### src/rtl/dot_product_engine.sv
// Multiply-accumulate dot-product engine: VEC_LEN element pairs in, one ACC_W result out.
// Optional macro DOT_PRODUCT_SATURATE_EN clamps on overflow instead of wrapping.
module dot_product_engine #(
    parameter int unsigned ELEM_W  = 4,
    parameter int unsigned VEC_LEN = 8,
    parameter int unsigned ACC_W   = 16
) (
    input  logic              CLK,
    input  logic              RESET,
    input  logic              start,
    input  logic              signed_mode,
    input  logic              in_valid,
    output logic              in_ready,
    input  logic [ELEM_W-1:0] elem_a,
    input  logic [ELEM_W-1:0] elem_b,
    output logic              out_valid,
    input  logic              out_ready,
    output logic [ACC_W-1:0]  result,
    output logic              overflow,
    output logic              busy
);

    localparam int unsigned CntW = (VEC_LEN > 1) ? $clog2(VEC_LEN) : 1;
    localparam logic [CntW-1:0] LastCnt = CntW'(VEC_LEN - 1);

    typedef enum logic [1:0] {StIdle, StAccum, StHold} state_e;

    state_e            state_q, state_d;
    logic [ACC_W-1:0]  acc_q, acc_d;
    logic [ACC_W-1:0]  result_q, result_d;
    logic [CntW-1:0]   cnt_q, cnt_d;
    logic              ovf_q, ovf_d;
    logic              mode_q, mode_d;
    logic              out_valid_q, out_valid_d;

    logic signed [2*ELEM_W-1:0] prod_s;
    logic [2*ELEM_W-1:0]        prod_u;
    logic [ACC_W-1:0]           prod_ext;
    logic [ACC_W-1:0]           sum;
    logic [ACC_W-1:0]           step_val;
    logic                       carry;
    logic                       step_ovf;

    // One accumulation step: extend the product per the latched mode and add.
    always_comb begin
        prod_s   = (2*ELEM_W)'($signed(elem_a)) * (2*ELEM_W)'($signed(elem_b));
        prod_u   = (2*ELEM_W)'(elem_a) * (2*ELEM_W)'(elem_b);
        prod_ext = mode_q ? ACC_W'(prod_s) : ACC_W'(prod_u);
        {carry, sum} = {1'b0, acc_q} + {1'b0, prod_ext};
        if (mode_q) begin
            step_ovf = (acc_q[ACC_W-1] == prod_ext[ACC_W-1]) &&
                       (sum[ACC_W-1] != acc_q[ACC_W-1]);
        end else begin
            step_ovf = carry;
        end
`ifdef DOT_PRODUCT_SATURATE_EN
        if (step_ovf) begin
            if (mode_q) begin
                // Signed overflow can only go in the direction of the shared operand sign.
                step_val = acc_q[ACC_W-1] ? {1'b1, {(ACC_W-1){1'b0}}}
                                          : {1'b0, {(ACC_W-1){1'b1}}};
            end else begin
                step_val = '1;
            end
        end else begin
            step_val = sum;
        end
`else
        step_val = sum;
`endif
    end

    always_comb begin
        state_d     = state_q;
        acc_d       = acc_q;
        result_d    = result_q;
        cnt_d       = cnt_q;
        ovf_d       = ovf_q;
        mode_d      = mode_q;
        out_valid_d = out_valid_q;
        case (state_q)
            StIdle: begin
                if (start) begin
                    acc_d   = '0;
                    cnt_d   = '0;
                    ovf_d   = 1'b0;
                    mode_d  = signed_mode;
                    state_d = StAccum;
                end
            end
            StAccum: begin
                if (in_valid) begin
                    acc_d = step_val;
                    ovf_d = ovf_q | step_ovf;
                    if (cnt_q == LastCnt) begin
                        result_d    = step_val;
                        out_valid_d = 1'b1;
                        state_d     = StHold;
                    end else begin
                        cnt_d = cnt_q + CntW'(1);
                    end
                end
            end
            StHold: begin
                if (out_ready) begin
                    out_valid_d = 1'b0;
                    state_d     = StIdle;
                end
            end
            default: state_d = StIdle;
        endcase
    end

    always_ff @(posedge CLK or posedge RESET) begin
        if (RESET) begin
            state_q     <= StIdle;
            acc_q       <= '0;
            result_q    <= '0;
            cnt_q       <= '0;
            ovf_q       <= 1'b0;
            mode_q      <= 1'b0;
            out_valid_q <= 1'b0;
        end else begin
            state_q     <= state_d;
            acc_q       <= acc_d;
            result_q    <= result_d;
            cnt_q       <= cnt_d;
            ovf_q       <= ovf_d;
            mode_q      <= mode_d;
            out_valid_q <= out_valid_d;
        end
    end

    assign in_ready  = (state_q == StAccum);
    assign busy      = (state_q != StIdle);
    assign out_valid = out_valid_q;
    assign result    = result_q;
    assign overflow  = ovf_q;

endmodule

### config.mk
export PLATFORM = asap7
export DESIGN_NAME = dot_product_engine
export DESIGN_NICKNAME = d
export VERILOG_FILES = /design/src/rtl/dot_product_engine.sv
export SDC_FILE = /design/constraint.sdc
export NUM_CORES = 1
export LEC_CHECK = 0
export ABC_AREA = 1
export BUFFER_PORTS_ARGS = -buffer_cell BUFx2_ASAP7_75t_R
export CAP_MARGIN = 5
export CELL_PAD_IN_SITES_DETAIL_PLACEMENT = 1
export CELL_PAD_IN_SITES_GLOBAL_PLACEMENT = 2
export CORE_MARGIN = 0.75
export CORE_UTILIZATION = 40
export CORNER = WC
export CTS_BUF_LIST = BUFx4_ASAP7_75t_R BUFx8_ASAP7_75t_R BUFx16f_ASAP7_75t_R
export DETAILED_ROUTE_END_ITERATION = 10
export PLACE_DENSITY = 0.94
export SLEW_MARGIN = 20
export SYNTH_ARGS = -nofsm -noshare
export SYNTH_HDL_FRONTEND = slang
export SYNTH_SLANG_ARGS = --single-unit
export TNS_END_PERCENT = 30
### constraint.sdc
# times in ps, capacitances in fF
create_clock -name CLK -period 1355 [get_ports CLK]
set_input_delay 67.75 -clock CLK [delete_from_list [all_inputs] [get_ports CLK]]
set_output_delay 67.75 -clock CLK [all_outputs]
set_load 5 [all_outputs]
==> out/metrics.csv, run 1 <==
stage,metric,value,unit
run_status,outcome,completed,
sta,Period minus WS final,1095,ps
global_route,vias in the first global route,4000,
detailed_routing,initial DRC count,83,
power,leakage power,606,nW
worst_setup_path,Crit path buffers/inverters,4,
power,Sw Share,48.8,%
layout,Area Growth Syn to Fin,10.8,%
power,sw power,0.0825,mW
synthesis,Seq cells post-synth,40,
sta,RSZ-0062 raised after global routing,no,
synthesis,syn_area_per_cell,0.123,sq um
worst_setup_path,CP peak stage delay,160,ps
synthesis,most common cell in the synthesized netlist,INVx1,
floorplan,Placement Rows,44,
place,DP Worst Slack,164,ps
clock_network,clock buffer depth,2,
floorplan,die footprint,181,sq um
detailed_routing,Total Wirelength,1.08,mm
place,post-DP HPWL,922,um
sta,Worst slew margin,32.5,%
sta,fin crit share,80.8,%
detailed_routing,DR vias/cell,6.19,
power,Gate power share,65.3,%
synthesis,top cell type's share of synthesized area,26.6,%
power,Power Density,2670,nW/um^2
layout,fraction of layout cells with a size suffix above 1,23.0,%
clock_network,clock latency on the worst-skew pair,84,ps
power,Total Power,0.169,mW
synthesis,post-synthesis cell count,465,
clock_network,CTS tree,done,
worst_setup_path,crit-path cells,BUFx2 -> NAND2x2 -> INVx1 -> NAND2x1 -> AOI21x1 -> NOR2x1 -> FAx1 -> XOR2x2 -> FAx1 -> AO21x1 -> FAx1 -> INVx1 -> FAx1 -> FAx1 -> INVx1 -> NAND3x1 -> NOR2x1 -> NAND2x2 -> NOR2x1 -> NOR2x1 -> XOR2x2 -> OAI22x1,
sta,Final Max Slew Viols,0,
detailed_routing,vias,3832,
synthesis,cell taking the most area after synthesis,DFFASRHQNx1,
worst_setup_path,Worst R2R Path Depth,16,
sta,Min Hold Slack,7.18,ps
synthesis,synth warn,1,
floorplan,io pins,34,
place,Final Wtd Congestion,0.538,
global_route,Total GRT Usage,7.84,%
clock_network,root buffer cell,BUFx4,
power,Int Power,0.0860,mW
worst_setup_path,critical path class,primary input to register,
sta,Final setup viols,0,
detailed_routing,DRT M2 WL,397,um
sta,Setup Skew,6.71,ps
worst_setup_path,"Slowest-stage cell, CP",FAx1,
hold_path,Hold WC Path Type,primary input to async pin,
synthesis,"Seq/Total Area, Yosys",26.6,%
clock_network,cts bufs inserted,5,
detailed_routing,M3 WL,609,um
sta,post-route setup slack,260,ps
worst_setup_path,worst-path maximum fanout,10,
place,Post-DP Area,62.3,sq um
power,Clk pwr share,10.6,%
place,dpl cells,610,
synthesis,ys flop type,DFFASRHQNx1,
sta,Least-Margin Pin Slew,216,ps
sta,fmax,913,MHz
layout,Layout Cells excl Fill,619,
worst_setup_path,CP top delay family,adder cells,
synthesis,"top cells by count, synth","INVx1 (79), NOR2x1 (48), OAI21x1 (45)",
floorplan,Die Y,13.4,um
global_route,remaining global-route overflow,0,
flow_run,max_cap viols,0,
detailed_routing,DRC Markers,0,
worst_setup_path,Worst R2R Start,acc_q[0],
synthesis,ys async rst share,100,%
worst_setup_path,Setup crit start,elem_a[1],
global_route,largest net degree at the start of global routing,24,
clock_network,clock-pin slew on the worst setup and hold paths,41,ps
clock_network,clock sink total,40,
power,power share of the sequential group,24.1,%
place,PortBufs,33,
worst_setup_path,Critical Path AT,1142,ps
floorplan,Initial Util,40.3,%
layout,number of diodes,0,
global_route,first-pass GRT wire length,1.84,mm
worst_setup_path,most frequent CP cell,FAx1,
detailed_routing,DRT antenna net count,0,
detailed_routing,DR WL M4,51,um
layout,layout net count,555,
sta,Final Hold Viols,0,
floorplan,core area,142,sq um
detailed_routing,drt pass-1 iters,3,
synthesis,synthesized cell area,57.1,sq um
detailed_routing,routed len/inst,1.74,um
synthesis,count of cell types in the netlist,35,
power,maximum vdd drop,0.627,mV
worst_setup_path,Worst Path Required,1402,ps
clock_network,H-tree depth,2,
sta,setup TNS,0,ps
floorplan,Die X,13.4,um
worst_setup_path,Crit path depth,22,
layout,utilization after layout,44.6,%
worst_setup_path,Startpoint Class,primary input,
worst_setup_path,CP Capture Type,register,
synthesis,largest cells by area after synthesis,"DFFASRHQNx1 (27%), OAI21x1 (9.2%), AOI21x1 (7.6%), NOR2x1 (7.4%), XOR2x2 (6.7%)",
layout,Post-Layout Inst Area,63.2,sq um
==> cell type report <==
cell class                 instances  area [sq um]
timing repair buffer              35          2.55
clock buffer                       6         0.685
tie                               40          1.75
sequential                        40          15.2
tap                               88          2.57
clock inverter                     2         0.175
multi-input combinational        323          36.3
inverter                          85          4.01
fill                             972          78.5
==> power groups by stage <==
stage          combinational [mW]  sequential [mW]  clock, mW
5_1_grt                     0.117           0.0414     0.0188
4_1_cts                     0.111           0.0409     0.0180
3_3_place_gp                0.109           0.0413          0
2_1_floorplan              0.0992           0.0401          0
3_5_place_dp                0.111           0.0416          0
6_report                    0.110           0.0408     0.0179
==> state kept, by name, indices dropped and copies added, names as in the netlist <==
signal,cells
acc_q,16
cnt_q,3
mode_q,1
out_valid,1
overflow,1
result,16
state_q,2
==> logic make-up (layout without fill, tap and decap cells) <==
group / count (synthesis) / in the layout / synth area share, %
other cells: 1 / 40 / 0.0766
xor+xnor: 31 / 31 / 8.71
fa+ha+maj: 16 / 16 / 5.08
flops: 40 / 40 / 26.6
simple gates: 144 / 144 / 24.0
compound gates: 132 / 132 / 25.8
buf+inv: 101 / 128 / 9.71
==> layer usage <==
layer	up-vias	part of all wire [%]	GRT usage, %
M5	0	1.5	1.42
M7	-	0	0
M6	0	0	0
M2	2156	37	16.1
M1	1541	-	-
M4	17	4.7	1.34
M3	118	57	18.6
==> repair_timing <==
item,in CTS,in global routing
gates resized for setup,0,0
setup buffers,0,0
hold buffers,1,0
endpoints found under the hold margin,1,0
==> worst paths after layout <==
kind	end	slack, ps
min	acc_q[2]	7
max reg2reg	acc_q[15]	547
min reg2reg	result[13]	82
max in group asynchronous	acc_q[10]	1194
min in group CLK	mode_q	13
max	acc_q[15]	260
==> placed cells by master, fill, tap and decap left out <==
cell type    count
INVx1           78
NOR2x1          48
OAI21x1         45
NAND2x1         42
DFFASRHQNx1     40
TIEHIx1         40
AOI21x1         37
BUFx2           35
AO21x1          27
XOR2x2          24
AND3x1          20
AND2x2          13
FAx1            11
OA21x2          10
XNOR2x2          7
NAND3x1          6
OAI22x1          5
NAND2x2          5
MAJx2            5
BUFx4            5
INVx2            4
NOR2x2           4
AO22x1           4
OR3x1            3
INVx8            2
INVx3            2
NOR3x1           2
OR2x2            1
AO22x2           1
OA211x2          1
OA22x2           1
AOI22x1          1
INVx5            1
BUFx8            1
No activity file was read; power rests on OpenSTA's default activity.
==> inputs of run 2 (changes only) <==
- ABC_AREA: 1 -> 0
- PLACE_DENSITY: 0.94 -> 0.93
- clock period: 1355 -> 1110 ps (I/O delays scaled with it)
==> out/metrics.csv, run 2 <==
stage,metric,value,unit,change
detailed_routing,drt pass-1 iters,3,,unchanged
global_route,remaining global-route overflow,0,,unchanged
synthesis,Seq cells post-synth,40,,unchanged
hold_path,Hold WC Path Type,primary input to register,,was primary input to async pin
clock_network,clock-pin slew on the worst setup and hold paths,34,ps,was 41 ps
sta,fmax,975,MHz,
synthesis,synth warn,1,,unchanged
worst_setup_path,critical path class,primary input to register,,unchanged
layout,"most common cell after layout, fill and taps aside",INVx1,,unchanged
power,Total Power,0.265,mW,was 0.169 mW
synthesis,ys async rst share,100,%,unchanged
worst_setup_path,Worst Path Required,1159,ps,was 1402 ps
layout,filler instances,903,,was 972
clock_network,root buffer cell,BUFx4,,unchanged
clock_network,CTS tree,done,,unchanged
sta,Worst slew margin,45.0,%,was 32.5%
clock_network,hold-fix buffers at CTS,1,,unchanged
detailed_routing,DRT M2 WL,429,um,was 397 um
power,maximum vdd drop,1.03,mV,was 0.627 mV
floorplan,io pins,34,,unchanged
detailed_routing,routed len/inst,1.90,um,was 1.74 um
floorplan,die footprint,171,sq um,was 181 sq um
place,post-DP HPWL,887,um,was 922 um
global_route,vias in the first global route,3794,,was 4000
clock_network,post-cts sizing count,0,,unchanged
global_route,first-pass GRT wire length,1.82,mm,was 1.84 mm
sta,RSZ-0062 raised after global routing,no,,unchanged
worst_setup_path,CP top delay family,simple AND/OR/NAND/NOR gates,,was adder cells
worst_setup_path,Critical Path AT,1075,ps,was 1142 ps
sta,Min Hold Slack,5.30,ps,was 7.18 ps
worst_setup_path,CP peak stage delay,84,ps,was 160 ps
worst_setup_path,crit-path cells,BUFx2 -> BUFx6f -> NAND2x2 -> OA211x2 -> OA31x2 -> AND2x2 -> XNOR2x2 -> FAx1 -> INVx1 -> FAx1 -> XNOR2x2 -> XOR2x2 -> AO21x1 -> FAx1 -> FAx1 -> AND4x1 -> AND5x1 -> AND4x1 -> NOR2x1 -> OA21x2 -> OR3x1 -> AND2x2 -> AOI21x1,,was BUFx2 -> NAND2x2 -> INVx1 -> NAND2x1 -> AOI21x1 -> NOR2x1 -> FAx1 -> XOR2x2 -> FAx1 -> AO21x1 -> FAx1 -> INVx1 -> FAx1 -> FAx1 -> INVx1 -> NAND3x1 -> NOR2x1 -> NAND2x2 -> NOR2x1 -> NOR2x1 -> XOR2x2 -> OAI22x1
synthesis,top cell type's share of synthesized area,28.4,%,was 26.6%
sta,Least-Margin Pin Slew,176,ps,was 216 ps
worst_setup_path,most frequent CP cell,FAx1,,unchanged
sta,Setup Skew,4.36,ps,was 6.71 ps
worst_setup_path,Crit path buffers/inverters,3,,was 4
detailed_routing,Total Wirelength,1.10,mm,was 1.08 mm
layout,Layout Cells excl Fill,580,,was 619
floorplan,Die Y,13.1,um,was 13.4 um
floorplan,Placement Rows,42,,was 44
clock_network,clock latency on the worst-skew pair,80,ps,was 84 ps
detailed_routing,vias,3919,,was 3832
floorplan,Initial Util,41.0,%,was 40.3%
sta,Final setup viols,0,,unchanged
layout,Area Growth Syn to Fin,12.9,%,was 10.8%
synthesis,ys flop type,DFFASRHQNx1,,unchanged
sta,Final Max Slew Viols,0,,unchanged
detailed_routing,M3 WL,602,um,was 609 um
floorplan,Die X,13.1,um,was 13.4 um
place,Final Wtd Congestion,0.521,,was 0.538
clock_network,clock buffer depth,2,,unchanged
detailed_routing,DRC Markers,0,,unchanged
synthesis,post-synthesis cell count,422,,was 465
global_route,largest net degree at the start of global routing,24,,unchanged
layout,layout net count,521,,was 555
worst_setup_path,"Slowest-stage cell, CP",FAx1,,unchanged
clock_network,cts bufs inserted,5,,unchanged
synthesis,syn_area_per_cell,0.127,sq um,was 0.123 sq um
clock_network,Post-CTS Setup Inserts,0,,unchanged
detailed_routing,initial DRC count,63,,was 83
flow_run,max_cap viols,0,,unchanged
clock_network,H-tree depth,2,,unchanged
synthesis,cell taking the most area after synthesis,DFFASRHQNx1,,unchanged
layout,fraction of layout cells with a size suffix above 1,35.1,%,was 23.0%
synthesis,"top cells by count, synth","INVx1 (55), DFFASRHQNx1 (40), NAND2x1 (29)",,"was INVx1 (79), NOR2x1 (48), OAI21x1 (45)"
power,leakage power,569,nW,was 606 nW
global_route,Total GRT Usage,8.29,%,was 7.84%
sta,Final Hold Viols,0,,unchanged
sta,Period minus WS final,1026,ps,
layout,number of diodes,0,,unchanged
synthesis,synthesized cell area,53.5,sq um,was 57.1 sq um
place,dpl cells,570,,was 610
synthesis,"Seq/Total Area, Yosys",28.4,%,was 26.6%
run_status,outcome,completed,,unchanged
clock_network,clock sink total,40,,unchanged
layout,most frequent cells in the layout,"INVx1 (54), BUFx2 (46), DFFASRHQNx1 (40), TIEHIx1 (40), NAND2x1 (29)",,"was INVx1 (78), NOR2x1 (48), OAI21x1 (45)"
place,PortBufs,33,,unchanged
detailed_routing,DRT antenna net count,0,,unchanged
detailed_routing,DR vias/cell,6.76,,was 6.19
synthesis,count of cell types in the netlist,40,,was 35
detailed_routing,DR WL M4,52,um,was 51 um
worst_setup_path,Startpoint Class,primary input,,unchanged
sta,fin crit share,92.4,%,
synthesis,most common cell in the synthesized netlist,INVx1,,unchanged
worst_setup_path,worst-path maximum fanout,10,,unchanged
worst_setup_path,CP Capture Type,register,,unchanged
synthesis,largest cells by area after synthesis,"DFFASRHQNx1 (28%), XNOR2x2 (6.9%), OA21x2 (5.0%), NAND2x1 (4.7%), OR3x1 (4.6%)",,"was DFFASRHQNx1 (27%), OAI21x1 (9.2%), AOI21x1 (7.6%), NOR2x1 (7.4%), XOR2x2 (6.7%)"
floorplan,core area,130,sq um,was 142 sq um
power,Power Density,4400,nW/um^2,was 2670 nW/um^2
-- run 2: cell count changes in the layout (fill, tap and decap cells not counted), sizes merged, moves of 9 or more --
cell and change:
BUF +19, XNOR2 +21, OAI21 -27, AND2 +15, NAND2 -16, OA21 +16
XOR2 -20, AOI21 -30, OR3 +25, NOR2 -39, OR2 +9, INV -29
-- run 2: per-layer routing --
layer,vias to the layer above,track usage (%),share of wire [%]
M3,139,18.4,55
M1,1496,-,-
M4,26,1.41,4.7
M5,0,1.51,1.5
M7,-,0,0
M6,0,0,0
M2,2258,18.6,39
-- run 2: logic make-up (layout without fill, tap and decap cells) --
family / Yosys count / in the layout / share of synthesized area [%]
other: 1 / 40 / 0.0818
AND/OR/NAND/NOR: 146 / 146 / 25.0
flip-flops: 40 / 40 / 28.4
adder cells (fa/ha/maj): 17 / 17 / 5.67
AO/OA/AOI/OAI: 103 / 103 / 22.3
buffers and inverters: 83 / 118 / 8.92
XOR/XNOR: 32 / 32 / 9.74
-- run 2: cell type report --
| class | instances | area, sq um | area share [%] |
|---|---|---|---|
| multi-input combinational | 298 | 33.5 | 55.5 |
| sequential | 40 | 15.2 | 25.1 |
| timing repair buffer | 54 | 4.29 | 7.10 |
| inverter | 57 | 2.55 | 4.23 |
| tap | 84 | 2.45 | 4.06 |
| tie | 40 | 1.75 | 2.90 |
| clock buffer | 6 | 0.612 | 1.01 |
| clock inverter | 1 | 0.0583 | 0.0966 |
-- run 2: stage by stage --
stage / worst slack (ps) / area, sq um / util (%) / setup TNS (ps)
after floorplan: 13.0 / 55.2 / - / 0
after global placement: 5.68 / 59.2 / 45.3 / 0
after detailed placement: -5.75 / 59.4 / 45.5 / -5.75
after CTS: 82.6 / 60.1 / 46.1 / 0
after global routing: 48.7 / 60.4 / 46.3 / 0
final: 83.8 / 60.4 / 46.3 / 0
-- run 2: worst paths after layout --
check / start / endpoint / slack (ps) / cells past startpoint
min in group asynchronous: RESET / result[11] / 24 / 3
setup / recovery: elem_b[2] / overflow / 84 / 23
hold reg to reg: acc_q[1] / acc_q[1] / 82 / 1
max in group asynchronous: RESET / result[8] / 924 / 4
setup reg to reg: acc_q[0] / overflow / 209 / 17
hold / removal: out_ready / state_q[1] / 5 / 3
-- run 2: worst register-to-register path, stage by stage, from the launching register on --
cell         delay, ps
DFFASRHQNx1        102
INVx1               24
AND2x2              37
FAx1                40
FAx1                52
FAx1                69
FAx1                49
INVx1               30
FAx1                38
FAx1                84
AND4x1              75
AND5x1              70
AND4x1              52
NOR2x1              18
OA21x2              36
OR3x1               44
AND2x2              32
AOI21x1             17
-- run 2: power by group --
group / internal, mW / switching, mW / leakage (nW)
sequential: 0.0561 / 0.0183 / 95.6
clock: 0.00781 / 0.0104 / 10.6
combinational: 0.0806 / 0.0916 / 462
==> inputs of run 3 (changes only) <==
- clock period: 1110 -> 1010 ps (I/O delays scaled with it)
==> out/metrics.csv, run 3 (synthesized netlist as in run 2, its figures left out) <==
stage,metric,value,unit,change
flow_run,max_cap viols,0,,unchanged
power,Gate power share,65.8,%,was 65.1%
worst_setup_path,Crit path depth,23,,unchanged
detailed_routing,M3 WL,612,um,was 602 um
clock_network,H-tree depth,2,,unchanged
sta,Final Hold Viols,0,,unchanged
power,sw power,0.135,mW,was 0.120 mW
worst_setup_path,critical path class,primary input to register,,unchanged
sta,Setup Skew,6.14,ps,was 4.36 ps
layout,most frequent cells in the layout,"BUFx2 (78), INVx1 (54), DFFASRHQNx1 (40), TIEHIx1 (40), NAND2x1 (29)",,"was INVx1 (54), BUFx2 (46), DFFASRHQNx1 (40), TIEHIx1 (40), NAND2x1 (29)"
worst_setup_path,CP top delay family,simple AND/OR/NAND/NOR gates,,unchanged
sta,Min Hold Slack,1.36,ps,was 5.30 ps
detailed_routing,Total Wirelength,1.13,mm,was 1.10 mm
run_status,outcome,completed,,unchanged
detailed_routing,drt pass-1 iters,4,,was 3
global_route,Total GRT Usage,8.51,%,was 8.29%
power,Int Power,0.165,mW,was 0.145 mW
sta,Final Max Slew Viols,0,,unchanged
worst_setup_path,Crit path buffers/inverters,4,,was 3
global_route,largest net degree at the start of global routing,32,,was 24
sta,post-route setup slack,33.3,ps,was 83.8 ps
worst_setup_path,Startpoint Class,primary input,,unchanged
place,PortBufs,33,,unchanged
clock_network,clock-pin slew on the worst setup and hold paths,38,ps,was 34 ps
layout,layout net count,559,,was 521
worst_setup_path,Worst R2R Path Depth,17,,unchanged
clock_network,CTS tree,done,,unchanged
floorplan,core area,130,sq um,unchanged
layout,"most common cell after layout, fill and taps aside",BUFx2,,was INVx1
clock_network,root buffer cell,BUFx4,,unchanged
detailed_routing,DRT M2 WL,438,um,was 429 um
worst_setup_path,"Slowest-stage cell, CP",FAx1,,unchanged
clock_network,clock buffer depth,2,,unchanged
detailed_routing,routed len/inst,1.83,um,was 1.90 um
place,dpl cells,608,,was 570
sta,Period minus WS final,977,ps,
power,Sw Share,45.0,%,was 45.3%
worst_setup_path,Worst Path Required,1058,ps,was 1159 ps
place,Post-DP Area,62.5,sq um,was 59.4 sq um
worst_setup_path,crit-path cells,BUFx2 -> BUFx6f -> NAND2x2 -> OA211x2 -> OA31x2 -> AND2x2 -> XNOR2x2 -> FAx1 -> INVx1 -> FAx1 -> OAI21x1 -> FAx1 -> INVx1 -> FAx1 -> FAx1 -> AND4x2 -> AND5x1 -> AND4x1 -> NOR2x1 -> OA21x2 -> OR3x1 -> AND2x2 -> AOI21x1,,was BUFx2 -> BUFx6f -> NAND2x2 -> OA211x2 -> OA31x2 -> AND2x2 -> XNOR2x2 -> FAx1 -> INVx1 -> FAx1 -> XNOR2x2 -> XOR2x2 -> AO21x1 -> FAx1 -> FAx1 -> AND4x1 -> AND5x1 -> AND4x1 -> NOR2x1 -> OA21x2 -> OR3x1 -> AND2x2 -> AOI21x1
detailed_routing,Highest Signal Layer,M5,,unchanged
detailed_routing,DRC Markers,0,,unchanged
layout,utilization after layout,48.6,%,was 46.3%
detailed_routing,initial DRC count,84,,was 63
sta,fmax,1020,MHz,
layout,Post-Layout Inst Area,63.5,sq um,was 60.4 sq um
power,power share of the sequential group,27.2,%,was 28.1%
layout,number of diodes,0,,unchanged
global_route,first-pass GRT wire length,1.88,mm,was 1.82 mm
detailed_routing,vias,4074,,was 3919
floorplan,Placement Rows,42,,unchanged
detailed_routing,DRT antenna net count,0,,unchanged
worst_setup_path,Critical Path AT,1025,ps,was 1075 ps
worst_setup_path,Reg2Reg Setup Slack,135,ps,was 209 ps
detailed_routing,DR vias/cell,6.58,,was 6.76
power,Power Density,4740,nW/um^2,was 4400 nW/um^2
floorplan,io pins,34,,unchanged
layout,Area Growth Syn to Fin,18.7,%,was 12.9%
detailed_routing,DR WL M4,67,um,was 52 um
hold_path,Hold WC Path Type,primary input to async pin,,was primary input to register
global_route,remaining global-route overflow,0,,unchanged
floorplan,Die Y,13.1,um,unchanged
sta,fin crit share,96.7,%,
worst_setup_path,CP peak stage delay,87,ps,was 84 ps
power,maximum vdd drop,1.19,mV,was 1.03 mV
clock_network,clock latency on the worst-skew pair,82,ps,was 80 ps
worst_setup_path,worst-path maximum fanout,11,,was 10
global_route,vias in the first global route,4077,,was 3794
worst_setup_path,crit path to,overflow,,unchanged
place,Final Wtd Congestion,0.533,,was 0.521
floorplan,die footprint,171,sq um,unchanged
worst_setup_path,most frequent CP cell,FAx1,,unchanged
worst_setup_path,Setup crit start,elem_a[2],,was elem_b[2]
power,Clk pwr share,7.0,%,was 6.9%
sta,Least-Margin Pin Slew,221,ps,was 176 ps
place,post-DP HPWL,938,um,was 887 um
floorplan,Initial Util,41.0,%,unchanged
power,Total Power,0.301,mW,was 0.265 mW
sta,setup TNS,0,ps,unchanged
sta,Final setup viols,0,,unchanged
clock_network,cts bufs inserted,5,,unchanged
clock_network,clock sink total,40,,unchanged
worst_setup_path,Worst R2R Start,acc_q[0],,unchanged
layout,fraction of layout cells with a size suffix above 1,40.0,%,was 35.1%
sta,Worst slew margin,30.8,%,was 45.0%
place,DP Worst Slack,-62.2,ps,was -5.75 ps
worst_setup_path,Reg-to-Reg End,overflow,,unchanged
power,leakage power,618,nW,was 569 nW
worst_setup_path,CP Capture Type,register,,unchanged
layout,Layout Cells excl Fill,619,,was 580
floorplan,Die X,13.1,um,unchanged
run 3: power by group through the flow:
stage               combinational (mW)  sequential [mW]  clock, mW
finish                           0.198           0.0818     0.0209
global route                     0.208           0.0833     0.0223
CTS                              0.198           0.0817     0.0213
detailed placement               0.197           0.0827          0
global placement                 0.193           0.0821          0
floorplan                        0.173           0.0732          0
run 3: worst min path at each step:
stage	from	end	slack [ps]
final	RESET	acc_q[14]	1
after global routing	RESET	result[12]	2
after CTS	RESET	result[12]	2
after detailed placement	RESET	result[12]	70
after global placement	RESET	result[12]	70
after floorplan	out_ready	state_q[1]	61
run 3: per-layer routing:
| metal | global-route usage [%] | up-vias |
|---|---|---|
| M7 | 0 | - |
| M6 | 0 | 0 |
| M5 | 0.959 | 0 |
| M4 | 1.60 | 24 |
| M3 | 19.3 | 161 |
| M2 | 18.9 | 2315 |
| M1 | - | 1574 |
run 3: area by class of cell:
cell class,count,area [sq um]
tie cells,40,1.75
clock buffers,6,0.612
clock inverters,2,0.131
inverters,57,2.55
multi-input cells,298,33.6
well taps,84,2.45
repair buffers,92,7.17
fillers,897,67.0
flip-flops and latches,40,15.2
run 3: tightest hold or removal path, stage by stage:
cell	delay [ps]
BUFx2	23
BUFx2	28
INVx2	29
run 3: what timing repair did:
item	CTS	global route
setup buffers	0	1
setup endpoints to repair	0	1
hold buffers	2	0
hold endpoints to repair	10	0
gates resized for setup	0	1
